===== config.mk =====
export PLATFORM = ihp-sg13g2
export DESIGN_NAME = camera_frame_writer_flat
export DESIGN_NICKNAME = d
export VERILOG_FILES = /design/src/rtl/camera_frame_writer_if.sv /design/src/rtl/camera_frame_writer.sv /design/src/flat_wrapper.sv
export SDC_FILE = /design/constraint.sdc
export NUM_CORES = 1
export LEC_CHECK = 0
export BUFFER_PORTS_ARGS = -buffer_cell sg13g2_buf_2
export CAP_MARGIN = 15
export CORE_ASPECT_RATIO = 0.5
export CORE_MARGIN = 20
export CORE_UTILIZATION = 45
export CTS_CLUSTER_DIAMETER = 80
export CTS_CLUSTER_SIZE = 8
export DETAILED_ROUTE_END_ITERATION = 16
export GPL_TIMING_DRIVEN = 0
export PLACE_DENSITY = 0.7
export SLEW_MARGIN = 30
export SYNTH_ARGS = -nofsm -noshare
export SYNTH_HDL_FRONTEND = slang
export SYNTH_SLANG_ARGS = --single-unit

===== constraint.sdc =====
create_clock -name clk -period 3.75 [get_ports clk]
set_input_delay 0.75 -clock clk [delete_from_list [all_inputs] [get_ports clk]]
set_output_delay 0.75 -clock clk [all_outputs]
set_load 0.1 [all_outputs]

===== src/rtl/camera_frame_writer_if.sv =====
// rtl/camera_frame_writer_if.sv - MIG native user-interface write port (app_* command and write-data channels)
interface camera_frame_writer_if #(
  parameter int APP_DATA_WIDTH = 128,
  parameter int APP_ADDR_WIDTH = 28
);
  logic                      app_en;
  logic [2:0]                app_cmd;
  logic [APP_ADDR_WIDTH-1:0] app_addr;
  logic                      app_rdy;
  logic [APP_DATA_WIDTH-1:0] app_wdf_data;
  logic                      app_wdf_wren;
  logic                      app_wdf_end;
  logic                      app_wdf_rdy;

  modport master (
    output app_en, app_cmd, app_addr, app_wdf_data, app_wdf_wren, app_wdf_end,
    input  app_rdy, app_wdf_rdy
  );

  modport slave (
    input  app_en, app_cmd, app_addr, app_wdf_data, app_wdf_wren, app_wdf_end,
    output app_rdy, app_wdf_rdy
  );
endinterface


===== src/rtl/camera_frame_writer.sv =====
// rtl/camera_frame_writer.sv - camera word stream to MIG native writes with ping-pong frame buffers
// Optional frame size check: define CAMERA_FRAME_WRITER_SIZE_CHECK_EN to add the sticky size_err output.
module camera_frame_writer #(
  parameter int          BUS_WIDTH      = 96,
  parameter int          APP_DATA_WIDTH = 128,
  parameter int          APP_ADDR_WIDTH = 28,
  parameter int          ADDR_STEP      = 8,
  parameter int unsigned BUF0_BASE      = 32'h0000000,
  parameter int unsigned BUF1_BASE      = 32'h0400000,
  parameter int          FRAME_WORDS    = 407040
) (
  input  logic                 clk,
  input  logic                 rst,
  input  logic                 init_calib_complete,
  input  logic                 enable,
  output logic                 recieve_ready,
  input  logic                 in_progress,
  input  logic [BUS_WIDTH-1:0] data,
  input  logic                 data_valid,
  input  logic                 frame_end,
  camera_frame_writer_if.master app,
  output logic                 active_buf,
  output logic                 frame_done,
  output logic [19:0]          word_cnt
`ifdef CAMERA_FRAME_WRITER_SIZE_CHECK_EN
  ,
  output logic                 size_err
`endif
);

  localparam logic [APP_ADDR_WIDTH-1:0] BASE0 = APP_ADDR_WIDTH'(BUF0_BASE);
  localparam logic [APP_ADDR_WIDTH-1:0] BASE1 = APP_ADDR_WIDTH'(BUF1_BASE);
  localparam logic [APP_ADDR_WIDTH-1:0] STEP  = APP_ADDR_WIDTH'(ADDR_STEP);

  if (APP_DATA_WIDTH < BUS_WIDTH || FRAME_WORDS < 1 || FRAME_WORDS > (1 << 20)) begin : g_bad_params
    $error("camera_frame_writer: invalid parameter set");
  end

  typedef enum logic [1:0] {IDLE, REQ, WAIT, WRITE} state_t;

  state_t                    state, state_nxt;
  logic [APP_ADDR_WIDTH-1:0] addr_q;
  logic [APP_DATA_WIDTH-1:0] data_q;
  logic                      fe_cur, fe_prev;
  logic                      cmd_pend, wdf_pend;
  logic                      capture, write_done, frame_edge;

  assign capture    = (state == WAIT) && data_valid && !in_progress;
  // Each channel counts as done once accepted, either in this cycle or earlier.
  assign write_done = (state == WRITE) && (!cmd_pend || app.app_rdy) && (!wdf_pend || app.app_wdf_rdy);
  assign frame_edge = fe_cur && !fe_prev;

  assign recieve_ready    = (state == REQ);
  assign frame_done       = write_done && frame_edge;
  assign app.app_en       = cmd_pend;
  assign app.app_cmd      = 3'b000;
  assign app.app_addr     = addr_q;
  assign app.app_wdf_data = data_q;
  assign app.app_wdf_wren = wdf_pend;
  assign app.app_wdf_end  = wdf_pend;

  always_ff @(posedge clk) begin
    if (rst) begin
      state <= IDLE;
    end else begin
      state <= state_nxt;
    end
  end

  always_comb begin
    state_nxt = state;
    case (state)
      IDLE:    if (enable && init_calib_complete) state_nxt = REQ;
      REQ:     if (in_progress) state_nxt = WAIT;
      WAIT:    if (capture) state_nxt = WRITE;
      WRITE:   if (write_done) state_nxt = enable ? REQ : IDLE;
      default: state_nxt = IDLE;
    endcase
  end

  always_ff @(posedge clk) begin
    if (rst) begin
      addr_q     <= BASE0;
      data_q     <= '0;
      fe_cur     <= 1'b0;
      fe_prev    <= 1'b0;
      cmd_pend   <= 1'b0;
      wdf_pend   <= 1'b0;
      active_buf <= 1'b0;
      word_cnt   <= '0;
    end else begin
      if (capture) begin
        data_q   <= APP_DATA_WIDTH'(data);
        fe_cur   <= frame_end;
        fe_prev  <= fe_cur;
        cmd_pend <= 1'b1;
        wdf_pend <= 1'b1;
      end else begin
        if (app.app_rdy)     cmd_pend <= 1'b0;
        if (app.app_wdf_rdy) wdf_pend <= 1'b0;
      end

      if (write_done) begin
        if (frame_edge) begin
          active_buf <= !active_buf;
          addr_q     <= active_buf ? BASE0 : BASE1;
          word_cnt   <= '0;
        end else begin
          addr_q     <= addr_q + STEP;
          word_cnt   <= word_cnt + 20'd1;
        end
      end
    end
  end

`ifdef CAMERA_FRAME_WRITER_SIZE_CHECK_EN
  localparam logic [20:0] FRAME_WORDS_W = 21'(FRAME_WORDS);

  // The frame-end word is not yet in word_cnt, hence the +1.
  always_ff @(posedge clk) begin
    if (rst) begin
      size_err <= 1'b0;
    end else if (write_done && frame_edge && (({1'b0, word_cnt} + 21'd1) != FRAME_WORDS_W)) begin
      size_err <= 1'b1;
    end
  end
`endif

endmodule


===== src/flat_wrapper.sv =====
// flat-port wrapper written by rule: the top's interface ports become plain ports
module camera_frame_writer_flat 
#(
  parameter int          BUS_WIDTH      = 96,
  parameter int          APP_DATA_WIDTH = 128,
  parameter int          APP_ADDR_WIDTH = 28,
  parameter int          ADDR_STEP      = 8,
  parameter int unsigned BUF0_BASE      = 32'h0000000,
  parameter int unsigned BUF1_BASE      = 32'h0400000,
  parameter int          FRAME_WORDS    = 407040
)
  (clk, rst, init_calib_complete, enable, recieve_ready, in_progress, data, data_valid, frame_end, active_buf, frame_done, word_cnt, app_app_en, app_app_cmd, app_app_addr, app_app_wdf_data, app_app_wdf_wren, app_app_wdf_end, app_app_rdy, app_app_wdf_rdy);
  camera_frame_writer_if #(.APP_DATA_WIDTH(APP_DATA_WIDTH), .APP_ADDR_WIDTH(APP_ADDR_WIDTH)) app_i ();
  input  logic clk;
  input  logic rst;
  input  logic init_calib_complete;
  input  logic enable;
  output logic recieve_ready;
  input  logic in_progress;
  input  logic [BUS_WIDTH-1:0] data;
  input  logic data_valid;
  input  logic frame_end;
  output logic active_buf;
  output logic frame_done;
  output logic [19:0] word_cnt;
  output wire logic [$bits(app_i.app_en)-1:0] app_app_en;
  output wire logic [$bits(app_i.app_cmd)-1:0] app_app_cmd;
  output wire logic [$bits(app_i.app_addr)-1:0] app_app_addr;
  output wire logic [$bits(app_i.app_wdf_data)-1:0] app_app_wdf_data;
  output wire logic [$bits(app_i.app_wdf_wren)-1:0] app_app_wdf_wren;
  output wire logic [$bits(app_i.app_wdf_end)-1:0] app_app_wdf_end;
  input wire logic [$bits(app_i.app_rdy)-1:0] app_app_rdy;
  input wire logic [$bits(app_i.app_wdf_rdy)-1:0] app_app_wdf_rdy;
  assign app_app_en = app_i.app_en;
  assign app_app_cmd = app_i.app_cmd;
  assign app_app_addr = app_i.app_addr;
  assign app_app_wdf_data = app_i.app_wdf_data;
  assign app_app_wdf_wren = app_i.app_wdf_wren;
  assign app_app_wdf_end = app_i.app_wdf_end;
  assign app_i.app_rdy = app_app_rdy;
  assign app_i.app_wdf_rdy = app_app_wdf_rdy;
  camera_frame_writer #(.BUS_WIDTH(BUS_WIDTH), .APP_DATA_WIDTH(APP_DATA_WIDTH), .APP_ADDR_WIDTH(APP_ADDR_WIDTH), .ADDR_STEP(ADDR_STEP), .BUF0_BASE(BUF0_BASE), .BUF1_BASE(BUF1_BASE), .FRAME_WORDS(FRAME_WORDS)) u_core (.clk(clk), .rst(rst), .init_calib_complete(init_calib_complete), .enable(enable), .recieve_ready(recieve_ready), .in_progress(in_progress), .data(data), .data_valid(data_valid), .frame_end(frame_end), .app(app_i), .active_buf(active_buf), .frame_done(frame_done), .word_cnt(word_cnt));
endmodule

==> out/metrics.csv, run 1 <==
stage,metric,value,unit
place,Post-DP HPWL,27000,µm
clock_network,quantity of gates resized following cts,0,
power_and_ir_drop,Power Internal,3.48,mW
drt,routed wl Metal3,11200,µm
clock_network,Skew-Pair Late Insertion Delay,370,ps
clock_network,CTS Buffer Depth,3,
logic_synthesis,Mapped Avg Cell Area,16.2,µm²
power_and_ir_drop,leakage power,698,nW
logic_synthesis,post-synthesis sequential area ratio,56.0,%
cells_and_area,area overhead of the layout relative to synthesis,42.5,%
drt,Final ANT Viol Nets,0,
die,Die Width,280,µm
cells_and_area,Fill cells,1499,
cells_and_area,"most common cell after layout, fill and taps aside",sg13g2_buf_2,
sta,max-fanout violation count,1,
global_route,wire length of the first global-routing pass,50800,µm
global_route,largest net degree at the start of global routing,17,
die,Die Y-Extent,160,µm
sta,unrepaired setup endpoints after global routing,no,
global_route,initial antenna violation count,0,
worst_setup_path,kind of end point of the critical path,primary output,
clock_network,clk slew on worst S/H paths,20,ps
sta,hold violation count in the final report,0,
power_and_ir_drop,peak ir drop on the vdd network,7.37,mV
clock_network,Root Driver,sg13g2_buf_8,
cells_and_area,share of layout cells above drive strength 1,24.9,%
cells_and_area,area of combinational cells with multiple inputs,4670,µm²
outcome,result of the run,"finished, violations left",
power_and_ir_drop,switching component of the power,0.753,mW
die,Starting Density,46.1,%
global_route,vias in the first global route,6951,
sta,final worst-path setup slack,1250,ps
cells_and_area,"commonest cells after routing, fill and taps aside","263 x sg13g2_buf_2, 210 x sg13g2_nand2_1, 148 x sg13g2_dfrbpq_1, 148 x sg13g2_tiehi, 132 x sg13g2_a21oi_1",
worst_setup_path,startpoint class of the critical path,primary input,
die,standard-cell rows,31,
die,total number of tap cells,0,
drt,Residual DRC,0,
sta,Period minus WS final,2500,ps
die,Placeable Area,28100,µm²
sta,Max transition margin,85.5,%
worst_setup_path,worst path arrival time,1750,ps
place,worst setup timing slack at the placement stage,1260,ps
logic_synthesis,flip-flop and latch count after synthesis,148,
clock_network,CTS Hold Bufs,0,
global_route,GRT overflow,0,
die,IO Pins,290,
worst_setup_path,maximum fanout along the worst path,8,
place,weighted congestion reported at the end of routability-driven placement,0.531,
power_and_ir_drop,share of total power in the clock network,43.6,%
global_route,GRT Metal3 Usage,12.4,%
worst_setup_path,critical path data required time,3000,ps
global_route,global routing usage summed across all routing layers,9.83,%
flow_run,number of maximum-capacitance violations,0,
sta,period utilisation layout,66.7,%
power_and_ir_drop,portion of total power attributed to combinational logic,5.5,%
clock_network,number of buffers added for setup after CTS,0,
sta,Total Neg Setup Slack,0,ps
die,DIE AREA,44800,µm²
global_route,busiest grt layer,Metal2,
power_and_ir_drop,sequential share of power,50.9,%
clock_network,depth of the CTS H-tree,5,
cells_and_area,Inserted Diodes,0,
hold_path,Worst Hold Class,reg2reg,
drt,via/cell ratio,5.18,
logic_synthesis,number of instances in the synthesized netlist,797,
sta,number of max-slew violations in the final report,0,
logic_synthesis,Syn Std Cell Area,12900,µm²
drt,post-detailed-routing wire length,33700,µm
drt,Metal2 routed wirelength after detailed routing,21100,µm
worst_setup_path,WS Path Type,in2out,
clock_network,total clock sinks,148,
global_route,Metal4 Resource Use GR,0.240,%
drt,DRT Pass-1 Iters,4,
clock_network,total CTS buffers,49,
sta,highest attainable clock frequency,400,MHz
outcome,failing checks,max-fanout violations,
drt,via count,6930,
logic_synthesis,Yosys warning total,1,
logic_synthesis,post-synthesis cell type count,33,
power_and_ir_drop,power density normalized to cell area,230,nW/µm²
sta,setup violators final,0,
sta,actual transition at the worst max-transition pin,364,ps
power_and_ir_drop,share of total power consumed by net switching,17.8,%
drt,number of DRC markers in iteration 0,442,
clock_network,CTS tree,done,
place,quantity of I/O buffers inserted on ports,250,
cells_and_area,net count of the finished layout,1432,
cells_and_area,Register Area,7250,µm²
global_route,global routing Metal2 resource utilization,28.4,%
sta,worst clock skew on the final layout,7.04,ps
drt,average routed wire per standard cell,25.2,µm
drt,Metal4 WL post-DR,1360,µm
worst paths after layout:
kind	slack (ps)	end	startpoint	depth (start not counted)
max	1250	frame_done	app_app_rdy	7
min	290	u_core.app.app_wdf_data[43]	u_core.app.app_wdf_data[43]	2
max reg2reg	1950	u_core.word_cnt[17]	u_core.state[1]	12
min reg2reg	290	u_core.app.app_wdf_data[43]	u_core.app.app_wdf_data[43]	2
metrics by stage:
stage          area, µm²  util [%]  total power [mW]  instances  hold slack (ps)
2_1_floorplan      14300         -              2.34        981              276
6_report           18400      65.7              4.24       1337              295
5_1_grt            18400      65.7              4.34       1337              306
3_3_place_gp       16600      59.0              2.39       1231              285
4_1_cts            18400      65.7              4.25       1337              295
3_5_place_dp       16900      60.1              2.40       1276              288
final cells by class:
cell class              instances  area share (%)
tie cells                     186            7.32
clock inverters                12           0.354
multi-input cells             529            25.3
repair buffers                295            14.1
plain buffers                 103            5.04
clock buffers                  49            8.15
flip-flops and latches        148            39.3
inverters                      15           0.443
synthesized netlist by cell type:
master	count	area, µm²
sg13g2_and3_1	6	76.2
sg13g2_a22oi_1	3	32.5
sg13g2_nor4_1	13	142
sg13g2_buf_8	7	165
sg13g2_or2_1	4	36.3
sg13g2_nand4_1	19	207
sg13g2_and4_1	5	72.6
sg13g2_and2_1	2	18.1
sg13g2_o21ai_1	21	191
sg13g2_nor3_1	9	81.6
sg13g2_nand3b_1	3	38.1
sg13g2_nor4_2	4	87.1
sg13g2_nand3_1	17	154
sg13g2_a221oi_1	1	14.5
sg13g2_tiehi	1	7.26
sg13g2_nor2_1	38	276
sg13g2_nor2_2	1	10.9
sg13g2_inv_1	15	81.6
sg13g2_buf_4	6	87.1
sg13g2_a21oi_1	132	1200
sg13g2_a21o_1	6	76.2
sg13g2_nand2b_1	9	81.6
sg13g2_or3_1	1	12.7
sg13g2_tielo	1	7.26
sg13g2_and2_2	1	10.9
sg13g2_buf_2	13	118
sg13g2_xnor2_1	12	174
sg13g2_dfrbpq_1	148	7250
sg13g2_and3_2	2	25.4
sg13g2_xor2_1	8	116
sg13g2_nand2_1	210	1520
sg13g2_buf_1	77	559
sg13g2_nor2b_1	2	18.1
power by group through the flow:
stage / combinational [mW] / clock [mW] / sequential, mW
finish: 0.234 / 1.85 / 2.16
global route: 0.250 / 1.94 / 2.16
CTS: 0.228 / 1.86 / 2.16
detailed placement: 0.228 / 0 / 2.17
global placement: 0.221 / 0 / 2.17
floorplan: 0.133 / 0 / 2.21
metal layers:
layer | share of wire (%) | up-vias
Metal1 | - | 3622
Metal2 | 63 | 3128
Metal3 | 33 | 180
Metal4 | 4.0 | 0
Metal5 | 0 | -
worst max-delay path, cell delays in order:
cell             delay (ps)
sg13g2_buf_2             60
sg13g2_nand2b_1         200
sg13g2_nand3_1          100
sg13g2_buf_4            110
sg13g2_buf_1            190
sg13g2_nor2_2           120
sg13g2_buf_2            220
sequential cells by signal, indices dropped and copies added, names as in the netlist:
signal and cells:
u_core.app.app_wdf_end 1, u_core.word_cnt 20, u_core.fe_prev 1, u_core.fe_cur 1
u_core.app.app_en 1, u_core.app.app_wdf_data 96, u_core.app.app_addr 25, u_core.active_buf 1
u_core.state 2
cell families after synthesis:
group,after synthesis,share of synthesized area [%]
compound gates,163,11.7
xor+xnor,20,2.24
buf+inv,118,7.80
flops,148,56.0
other cells,2,0.112
simple gates,346,22.2
(Power assumes the default switching activity.)
==> run 2: changes to the inputs <==
ABC_AREA = 1   (was unset)
PLACE_DENSITY = 0.71   (was 0.7)
clock period = 2.5 ns   (was 3.75 ns; I/O delays follow)
==> run 2 against run 1 <==
The flow still finishes with violations (max-fanout violations). Sequential power up 54%. Area after synthesis down 5.7%. Non-clock buffer count down 24. Register-to-register slack worse by 1600 ps. Wire length down 7.1%. Cell area down 4.1%. Final cell count down 2.6%. Global-route usage down 0.28 points. Largest power group unchanged.
==> out/metrics.csv, run 2 <==
stage,metric,value,unit,change
global_route,global routing usage summed across all routing layers,9.55,%,was 9.83%
power_and_ir_drop,power density normalized to cell area,380,nW/µm²,was 230 nW/µm²
place,dpl cells,1241,,was 1276
cells_and_area,final non-filler cell area,17700,µm²,was 18400 µm²
global_route,wire length of the first global-routing pass,46600,µm,was 50800 µm
cells_and_area,flip-flop count of the largest register after layout,96,,unchanged
place,Post-DP HPWL,25500,µm,was 27000 µm
die,Placeable Area,26300,µm²,was 28100 µm²
clock_network,depth of the CTS H-tree,5,,unchanged
sta,setup violators final,0,,unchanged
sta,Max transition margin,89.3,%,was 85.5%
drt,DRT Pass-1 Iters,4,,unchanged
drt,average routed wire per standard cell,24.0,µm,was 25.2 µm
sta,highest attainable clock frequency,460,MHz,
cells_and_area,area of combinational cells with multiple inputs,3590,µm²,was 4670 µm²
worst_setup_path,kind of end point of the critical path,flip-flop,,was primary output
cells_and_area,core occupancy in the finished layout,67.1,%,was 65.7%
die,Die Y-Extent,156,µm,was 160 µm
logic_synthesis,Mapped Avg Cell Area,16.0,µm²,was 16.2 µm²
worst_setup_path,critical-path cell list,nand3_1 -> nor2_2 -> nand3_1 -> nor2_2 -> nand3_1 -> nor2_2 -> nand3_1 -> nor2_2 -> nand2b_2 -> nor2_2 -> nand3_1 -> nor2_2 -> xnor2_1 -> nor2_1,,was buf_2 -> nand2b_1 -> nand3_1 -> buf_4 -> buf_1 -> nor2_2 -> buf_2
drt,Final ANT Viol Nets,0,,unchanged
outcome,result of the run,"finished, violations left",,unchanged
cells_and_area,net count of the finished layout,1397,,was 1432
sta,number of max-slew violations in the final report,0,,unchanged
clock_network,total clock sinks,148,,unchanged
clock_network,number of buffers added for setup after CTS,0,,unchanged
drt,via/cell ratio,4.98,,was 5.18
worst_setup_path,Critical R2R Capture,u_core.app.app_addr[25],,was u_core.word_cnt[17]
logic_synthesis,Yosys warning total,1,,unchanged
drt,Residual DRC,0,,unchanged
flow_run,number of maximum-capacitance violations,0,,unchanged
logic_synthesis,flip-flop and latch count after synthesis,148,,unchanged
die,DIE AREA,42700,µm²,was 44800 µm²
place,worst setup timing slack at the placement stage,303,ps,was 1260 ps
power_and_ir_drop,peak ir drop on the vdd network,27.3,mV,was 7.37 mV
die,Die Width,273,µm,was 280 µm
clock_network,total CTS buffers,49,,unchanged
sta,actual transition at the worst max-transition pin,268,ps,was 364 ps
worst_setup_path,startpoint class of the critical path,flip-flop,,was primary input
logic_synthesis,most area-consuming cells after synthesis,"sg13g2_dfrbpq_1 59%, sg13g2_a21oi_1 9.4%, sg13g2_o21ai_1 7.9%",,"was sg13g2_dfrbpq_1 56%, sg13g2_nand2_1 12%, sg13g2_a21oi_1 9.2%"
logic_synthesis,share of the synthesized area in the top cell type,59.4,%,was 56.0%
logic_synthesis,Syn Std Cell Area,12200,µm²,was 12900 µm²
worst_setup_path,most prevalent standard cell on the critical path,sg13g2_nor2_2,,was sg13g2_buf_2
drt,post-detailed-routing wire length,31300,µm,was 33700 µm
clock_network,clk slew on worst S/H paths,30,ps,was 20 ps
cells_and_area,share of layout cells above drive strength 1,24.0,%,was 24.9%
hold_path,Worst Hold Endpoint,u_core.app.app_wdf_data[85],,was u_core.app.app_wdf_data[43]
sta,unrepaired setup endpoints after global routing,no,,unchanged
worst_setup_path,Critical R2R Launch,u_core.app.app_addr[3],,was u_core.state[1]
worst_setup_path,slack of the worst reg-to-reg path,320,ps,was 1950 ps
drt,number of DRC markers in iteration 0,309,,was 442
clock_network,quantity of gates resized following cts,0,,unchanged
place,cell area after placement,16100,µm²,was 16900 µm²
place,weighted congestion reported at the end of routability-driven placement,0.579,,was 0.531
drt,via count,6489,,was 6930
logic_synthesis,number of instances in the synthesized netlist,765,,was 797
worst_setup_path,critical path data required time,2740,ps,was 3000 ps
sta,worst clock skew on the final layout,8.14,ps,was 7.04 ps
die,total number of tap cells,0,,unchanged
logic_synthesis,post-synthesis sequential area ratio,59.4,%,was 56.0%
cells_and_area,Inserted Diodes,0,,unchanged
cells_and_area,non-filler instance count after layout,1302,,was 1337
worst_setup_path,slowest CP cell,sg13g2_dfrbpq_1,,was sg13g2_buf_2
sta,Period minus WS final,2180,ps,
logic_synthesis,top cell types by occurrence after synthesis,"148 x sg13g2_dfrbpq_1, 137 x sg13g2_inv_1, 126 x sg13g2_a21oi_1",,"was 210 x sg13g2_nand2_1, 148 x sg13g2_dfrbpq_1, 132 x sg13g2_a21oi_1"
cells_and_area,"commonest cells after routing, fill and taps aside","250 x sg13g2_buf_2, 149 x sg13g2_inv_1, 148 x sg13g2_dfrbpq_1, 148 x sg13g2_tiehi, 126 x sg13g2_a21oi_1",,"was 263 x sg13g2_buf_2, 210 x sg13g2_nand2_1, 148 x sg13g2_dfrbpq_1, 148 x sg13g2_tiehi, 132 x sg13g2_a21oi_1"
clock_network,Skew-Pair Late Insertion Delay,360,ps,was 370 ps
worst_setup_path,maximum fanout along the worst path,5,,was 8
clock_network,CTS Buffer Depth,3,,unchanged
die,Starting Density,46.3,%,was 46.1%
hold_path,Worst Hold Class,reg2reg,,unchanged
outcome,failing checks,max-fanout violations,,unchanged
worst_setup_path,number of cells traversed by the worst register-to-register path,14,,was 12
hold_path,hold path startpoint,u_core.app.app_wdf_data[85],,was u_core.app.app_wdf_data[43]
logic_synthesis,most frequently used flop master after synthesis,sg13g2_dfrbpq_1,,unchanged
global_route,GRT overflow,0,,unchanged
cells_and_area,Fill cells,1339,,was 1499
global_route,initial antenna violation count,0,,unchanged
cells_and_area,"most common cell after layout, fill and taps aside",sg13g2_buf_2,,unchanged
place,quantity of I/O buffers inserted on ports,250,,unchanged
worst_setup_path,delay of the slowest cell on the worst path,230,ps,was 220 ps
logic_synthesis,most frequent cell after synthesis,sg13g2_dfrbpq_1,,was sg13g2_nand2_1
sta,hold violation count in the final report,0,,unchanged
sta,final worst-path setup slack,324,ps,was 1250 ps
cells_and_area,area overhead of the layout relative to synthesis,44.9,%,was 42.5%
clock_network,CTS tree,done,,unchanged
power_and_ir_drop,leakage power,650,nW,was 698 nW
die,IO Pins,290,,unchanged
worst_setup_path,WS Path Type,reg2reg,,was in2out
sta,period utilisation layout,87.0,%,
logic_synthesis,"area leader, netlist",sg13g2_dfrbpq_1,,unchanged
cells_and_area,Register Area,7250,µm²,unchanged
clock_network,CTS Hold Bufs,0,,unchanged
sta,max-fanout violation count,1,,unchanged
clock_network,Root Driver,sg13g2_buf_8,,unchanged
hold_path,cell depth of the worst hold path,2,,unchanged
worst_setup_path,worst path arrival time,2420,ps,was 1750 ps
die,standard-cell rows,30,,was 31
global_route,largest net degree at the start of global routing,17,,unchanged
logic_synthesis,post-synthesis cell type count,25,,was 33
sta,Total Neg Setup Slack,0,ps,unchanged
global_route,vias in the first global route,6563,,was 6951
## run 2: worst max-delay path by stage
stage | from | to | slack [ps]
3_3_place_gp | app_app_rdy | u_core.word_cnt[19] | 380
6_report | u_core.app.app_addr[3] | u_core.app.app_addr[25] | 320
5_1_grt | u_core.app.app_addr[3] | u_core.app.app_addr[27] | 20
2_1_floorplan | u_core.app.app_addr[3] | u_core.app.app_addr[25] | 270
4_1_cts | u_core.app.app_addr[3] | u_core.app.app_addr[27] | 340
3_5_place_dp | app_app_rdy | u_core.word_cnt[19] | 300
## run 2: power breakdown
part           internal [mW]  total, mW  switching (mW)
Combinational          0.136      0.647           0.511
Sequential              3.30       3.33          0.0228
Clock                   1.91       2.74           0.835
Total                   5.35       6.72            1.37
## run 2: area by class of cell
class / count / area share, %
inverters: 138 / 4.28
tie cells: 186 / 7.63
clock inverters: 12 / 0.369
plain buffers: 82 / 3.37
flip-flops and latches: 148 / 41.0
multi-input cells: 395 / 20.3
clock buffers: 49 / 8.51
repair buffers: 292 / 14.5
## run 2: kinds of logic (layout without fill, tap and decap cells)
kind of cell	Yosys count	after routing	share of synthesized area [%]
other	2	186	0.119
buffers and inverters	220	573	11.1
AND/OR/NAND/NOR	140	140	9.80
XOR/XNOR	5	5	0.595
AO/OA/AOI/OAI	250	250	19.0
flip-flops	148	148	59.4
## run 2: critical path, delay by kind of cell, from the launching register on
kind	cells	cell delay [ps]
DFF	1	230
xor gates and xnor gates	1	90
and+or+nand+nor	13	1750
## run 2: metrics by stage
step	total power [mW]	hold slack [ps]
2_1_floorplan	3.83	267
4_1_cts	6.75	284
6_report	6.72	282
3_3_place_gp	3.97	274
5_1_grt	6.90	292
3_5_place_dp	3.99	277
## run 2: routing by layer
metal | part of all wire [%] | wire length [µm] | global-route usage [%] | vias to the layer above
Metal3 | 34 | 10600 | 12.1 | 139
Metal4 | 3.8 | 1190 | 0.280 | 0
Metal5 | 0 | 0 | 0 | -
Metal1 | - | - | - | 3450
Metal2 | 62 | 19500 | 27.7 | 2900
==> run 3: changes to the inputs <==
CTS_BUF_LIST = sg13g2_buf_8   (was unset)
CTS_CLUSTER_SIZE = unset   (was 8)
==> run 3 against run 2 <==
The run still ends with max-fanout violations unresolved. Setup slack better by 13 ps. Final cell count unchanged. Non-clock buffer count unchanged. Fmax up 0.62%. Count of clock-buffer cells in the layout unchanged. Sequential share of layout area up 0.82 points. Critical path type unchanged. Highest routed layer unchanged.
==> out/metrics.csv, run 3 (synthesized netlist as in run 2, its figures left out) <==
stage,metric,value,unit,change
outcome,result of the run,"finished, violations left",,unchanged
outcome,failing checks,max-fanout violations,,unchanged
cells_and_area,area overhead of the layout relative to synthesis,42.0,%,was 44.9%
die,Die Width,273,µm,unchanged
sta,unrepaired setup endpoints after global routing,no,,unchanged
clock_network,Root Driver,sg13g2_buf_8,,unchanged
global_route,largest net degree at the start of global routing,17,,unchanged
drt,via count,6508,,was 6489
drt,Final ANT Viol Nets,0,,unchanged
worst_setup_path,startpoint class of the critical path,flip-flop,,unchanged
clock_network,CTS Buffer Depth,3,,unchanged
power_and_ir_drop,peak ir drop on the vdd network,6.36,mV,was 27.3 mV
sta,highest attainable clock frequency,462,MHz,was 460 MHz
hold_path,Worst Hold Class,reg2reg,,unchanged
sta,period utilisation layout,86.5,%,was 87.0%
drt,via/cell ratio,5.00,,was 4.98
drt,number of DRC markers in iteration 0,292,,was 309
flow_run,number of maximum-capacitance violations,0,,unchanged
clock_network,Skew-Pair Late Insertion Delay,300,ps,was 360 ps
place,dpl cells,1241,,unchanged
worst_setup_path,worst path arrival time,2340,ps,was 2420 ps
sta,Total Neg Setup Slack,0,ps,unchanged
cells_and_area,net count of the finished layout,1397,,unchanged
die,IO Pins,290,,unchanged
global_route,vias in the first global route,6553,,was 6563
cells_and_area,Inserted Diodes,0,,unchanged
drt,post-detailed-routing wire length,31200,µm,was 31300 µm
drt,Metal4 WL post-DR,1140,µm,was 1190 µm
clock_network,quantity of gates resized following cts,0,,unchanged
clock_network,total CTS buffers,49,,unchanged
sta,max-fanout violation count,1,,unchanged
sta,setup violators final,0,,unchanged
place,weighted congestion reported at the end of routability-driven placement,0.579,,unchanged
cells_and_area,flip-flop count of the largest register after layout,96,,unchanged
die,total number of tap cells,0,,unchanged
drt,Metal2 routed wirelength after detailed routing,19500,µm,about the same
place,cell area after placement,16100,µm²,unchanged
clock_network,clk slew on worst S/H paths,30,ps,about the same
sta,Period minus WS final,2160,ps,was 2180 ps
die,DIE AREA,42700,µm²,unchanged
sta,Max transition margin,89.9,%,was 89.3%
die,Starting Density,46.3,%,unchanged
sta,actual transition at the worst max-transition pin,252,ps,was 268 ps
clock_network,number of buffers added for setup after CTS,0,,unchanged
worst_setup_path,WS Path Type,reg2reg,,unchanged
drt,top routing layer used,Metal4,,unchanged
drt,average routed wire per standard cell,24.0,µm,about the same
die,standard-cell rows,30,,unchanged
die,Die Y-Extent,156,µm,unchanged
die,Placeable Area,26300,µm²,unchanged
worst_setup_path,maximum fanout along the worst path,5,,unchanged
drt,Residual DRC,0,,unchanged
cells_and_area,non-filler instance count after layout,1302,,unchanged
clock_network,depth of the CTS H-tree,5,,unchanged
drt,routed wl Metal3,10600,µm,about the same
cells_and_area,"commonest cells after routing, fill and taps aside","250 x sg13g2_buf_2, 149 x sg13g2_inv_1, 148 x sg13g2_dfrbpq_1, 148 x sg13g2_tiehi, 126 x sg13g2_a21oi_1",,unchanged
cells_and_area,final non-filler cell area,17300,µm²,was 17700 µm²
place,Post-DP HPWL,25500,µm,unchanged
power_and_ir_drop,total power,6.18,mW,was 6.72 mW
cells_and_area,core occupancy in the finished layout,65.8,%,was 67.1%
global_route,wire length of the first global-routing pass,46500,µm,was 46600 µm
sta,hold violation count in the final report,0,,unchanged
global_route,GRT overflow,0,,unchanged
place,quantity of I/O buffers inserted on ports,250,,unchanged
clock_network,CTS Hold Bufs,0,,unchanged
worst_setup_path,critical path data required time,2680,ps,was 2740 ps
clock_network,CTS tree,done,,unchanged
power_and_ir_drop,leakage power,661,nW,was 650 nW
global_route,global routing usage summed across all routing layers,9.53,%,was 9.55%
global_route,initial antenna violation count,0,,unchanged
worst_setup_path,kind of end point of the critical path,flip-flop,,unchanged
cells_and_area,"most common cell after layout, fill and taps aside",sg13g2_buf_2,,unchanged
clock_network,total clock sinks,148,,unchanged
power_and_ir_drop,power density normalized to cell area,356,nW/µm²,was 380 nW/µm²
sta,number of max-slew violations in the final report,0,,unchanged
sta,worst clock skew on the final layout,10.3,ps,was 8.14 ps
drt,DRT Pass-1 Iters,4,,unchanged
cells_and_area,share of layout cells above drive strength 1,24.0,%,unchanged
[run 3: final cells by class]
type | count | area [µm²]
inverter | 138 | 757
fill | 1362 | 9010
tie | 186 | 1350
clock inverter | 12 | 65.3
multi-input combinational | 395 | 3590
buffer | 82 | 595
clock buffer | 49 | 1160
timing repair buffer | 292 | 2570
sequential | 148 | 7250
[run 3: layer usage]
layer / GRT usage (%) / vias to the layer above
Metal5: 0 / -
Metal4: 0.332 / 0
Metal3: 12.1 / 143
Metal2: 27.6 / 2924
Metal1: - / 3441
[run 3: worst paths after layout]
kind | slack [ps] | cells past startpoint | startpoint | end
hold / removal | 280 | 2 | u_core.app.app_wdf_data[85] | u_core.app.app_wdf_data[85]
setup / recovery | 340 | 14 | u_core.app.app_addr[3] | u_core.app.app_addr[25]
hold reg to reg | 280 | 2 | u_core.app.app_wdf_data[85] | u_core.app.app_wdf_data[85]
setup reg to reg | 340 | 14 | u_core.app.app_addr[3] | u_core.app.app_addr[25]
[run 3: report_power, final]
part | internal [mW] | switching [mW] | total (mW)
registers | 3.30 | 0.0224 | 3.33
clock network | 1.45 | 0.756 | 2.20
logic | 0.136 | 0.510 | 0.646
[run 3: worst max-delay path: stages (launching register included)]
cell             delay [ps]
sg13g2_dfrbpq_1         230
sg13g2_nand3_1          180
sg13g2_nor2_2           140
sg13g2_nand3_1          190
sg13g2_nor2_2           130
sg13g2_nand3_1          190
sg13g2_nor2_2           120
sg13g2_nand3_1          160
sg13g2_nor2_2           140
sg13g2_nand2b_2         110
sg13g2_nor2_2           110
sg13g2_nand3_1          140
sg13g2_nor2_2            80
sg13g2_xnor2_1           90
sg13g2_nor2_1            40
[run 3: stage by stage]
| stage | hold slack, ps | setup slack [ps] |
|---|---|---|
| after detailed placement | 277 | 303 |
| after global placement | 274 | 378 |
| after CTS | 284 | 357 |
| after global routing | 292 | 68.2 |
| final | 282 | 337 |
| after floorplan | 267 | 270 |
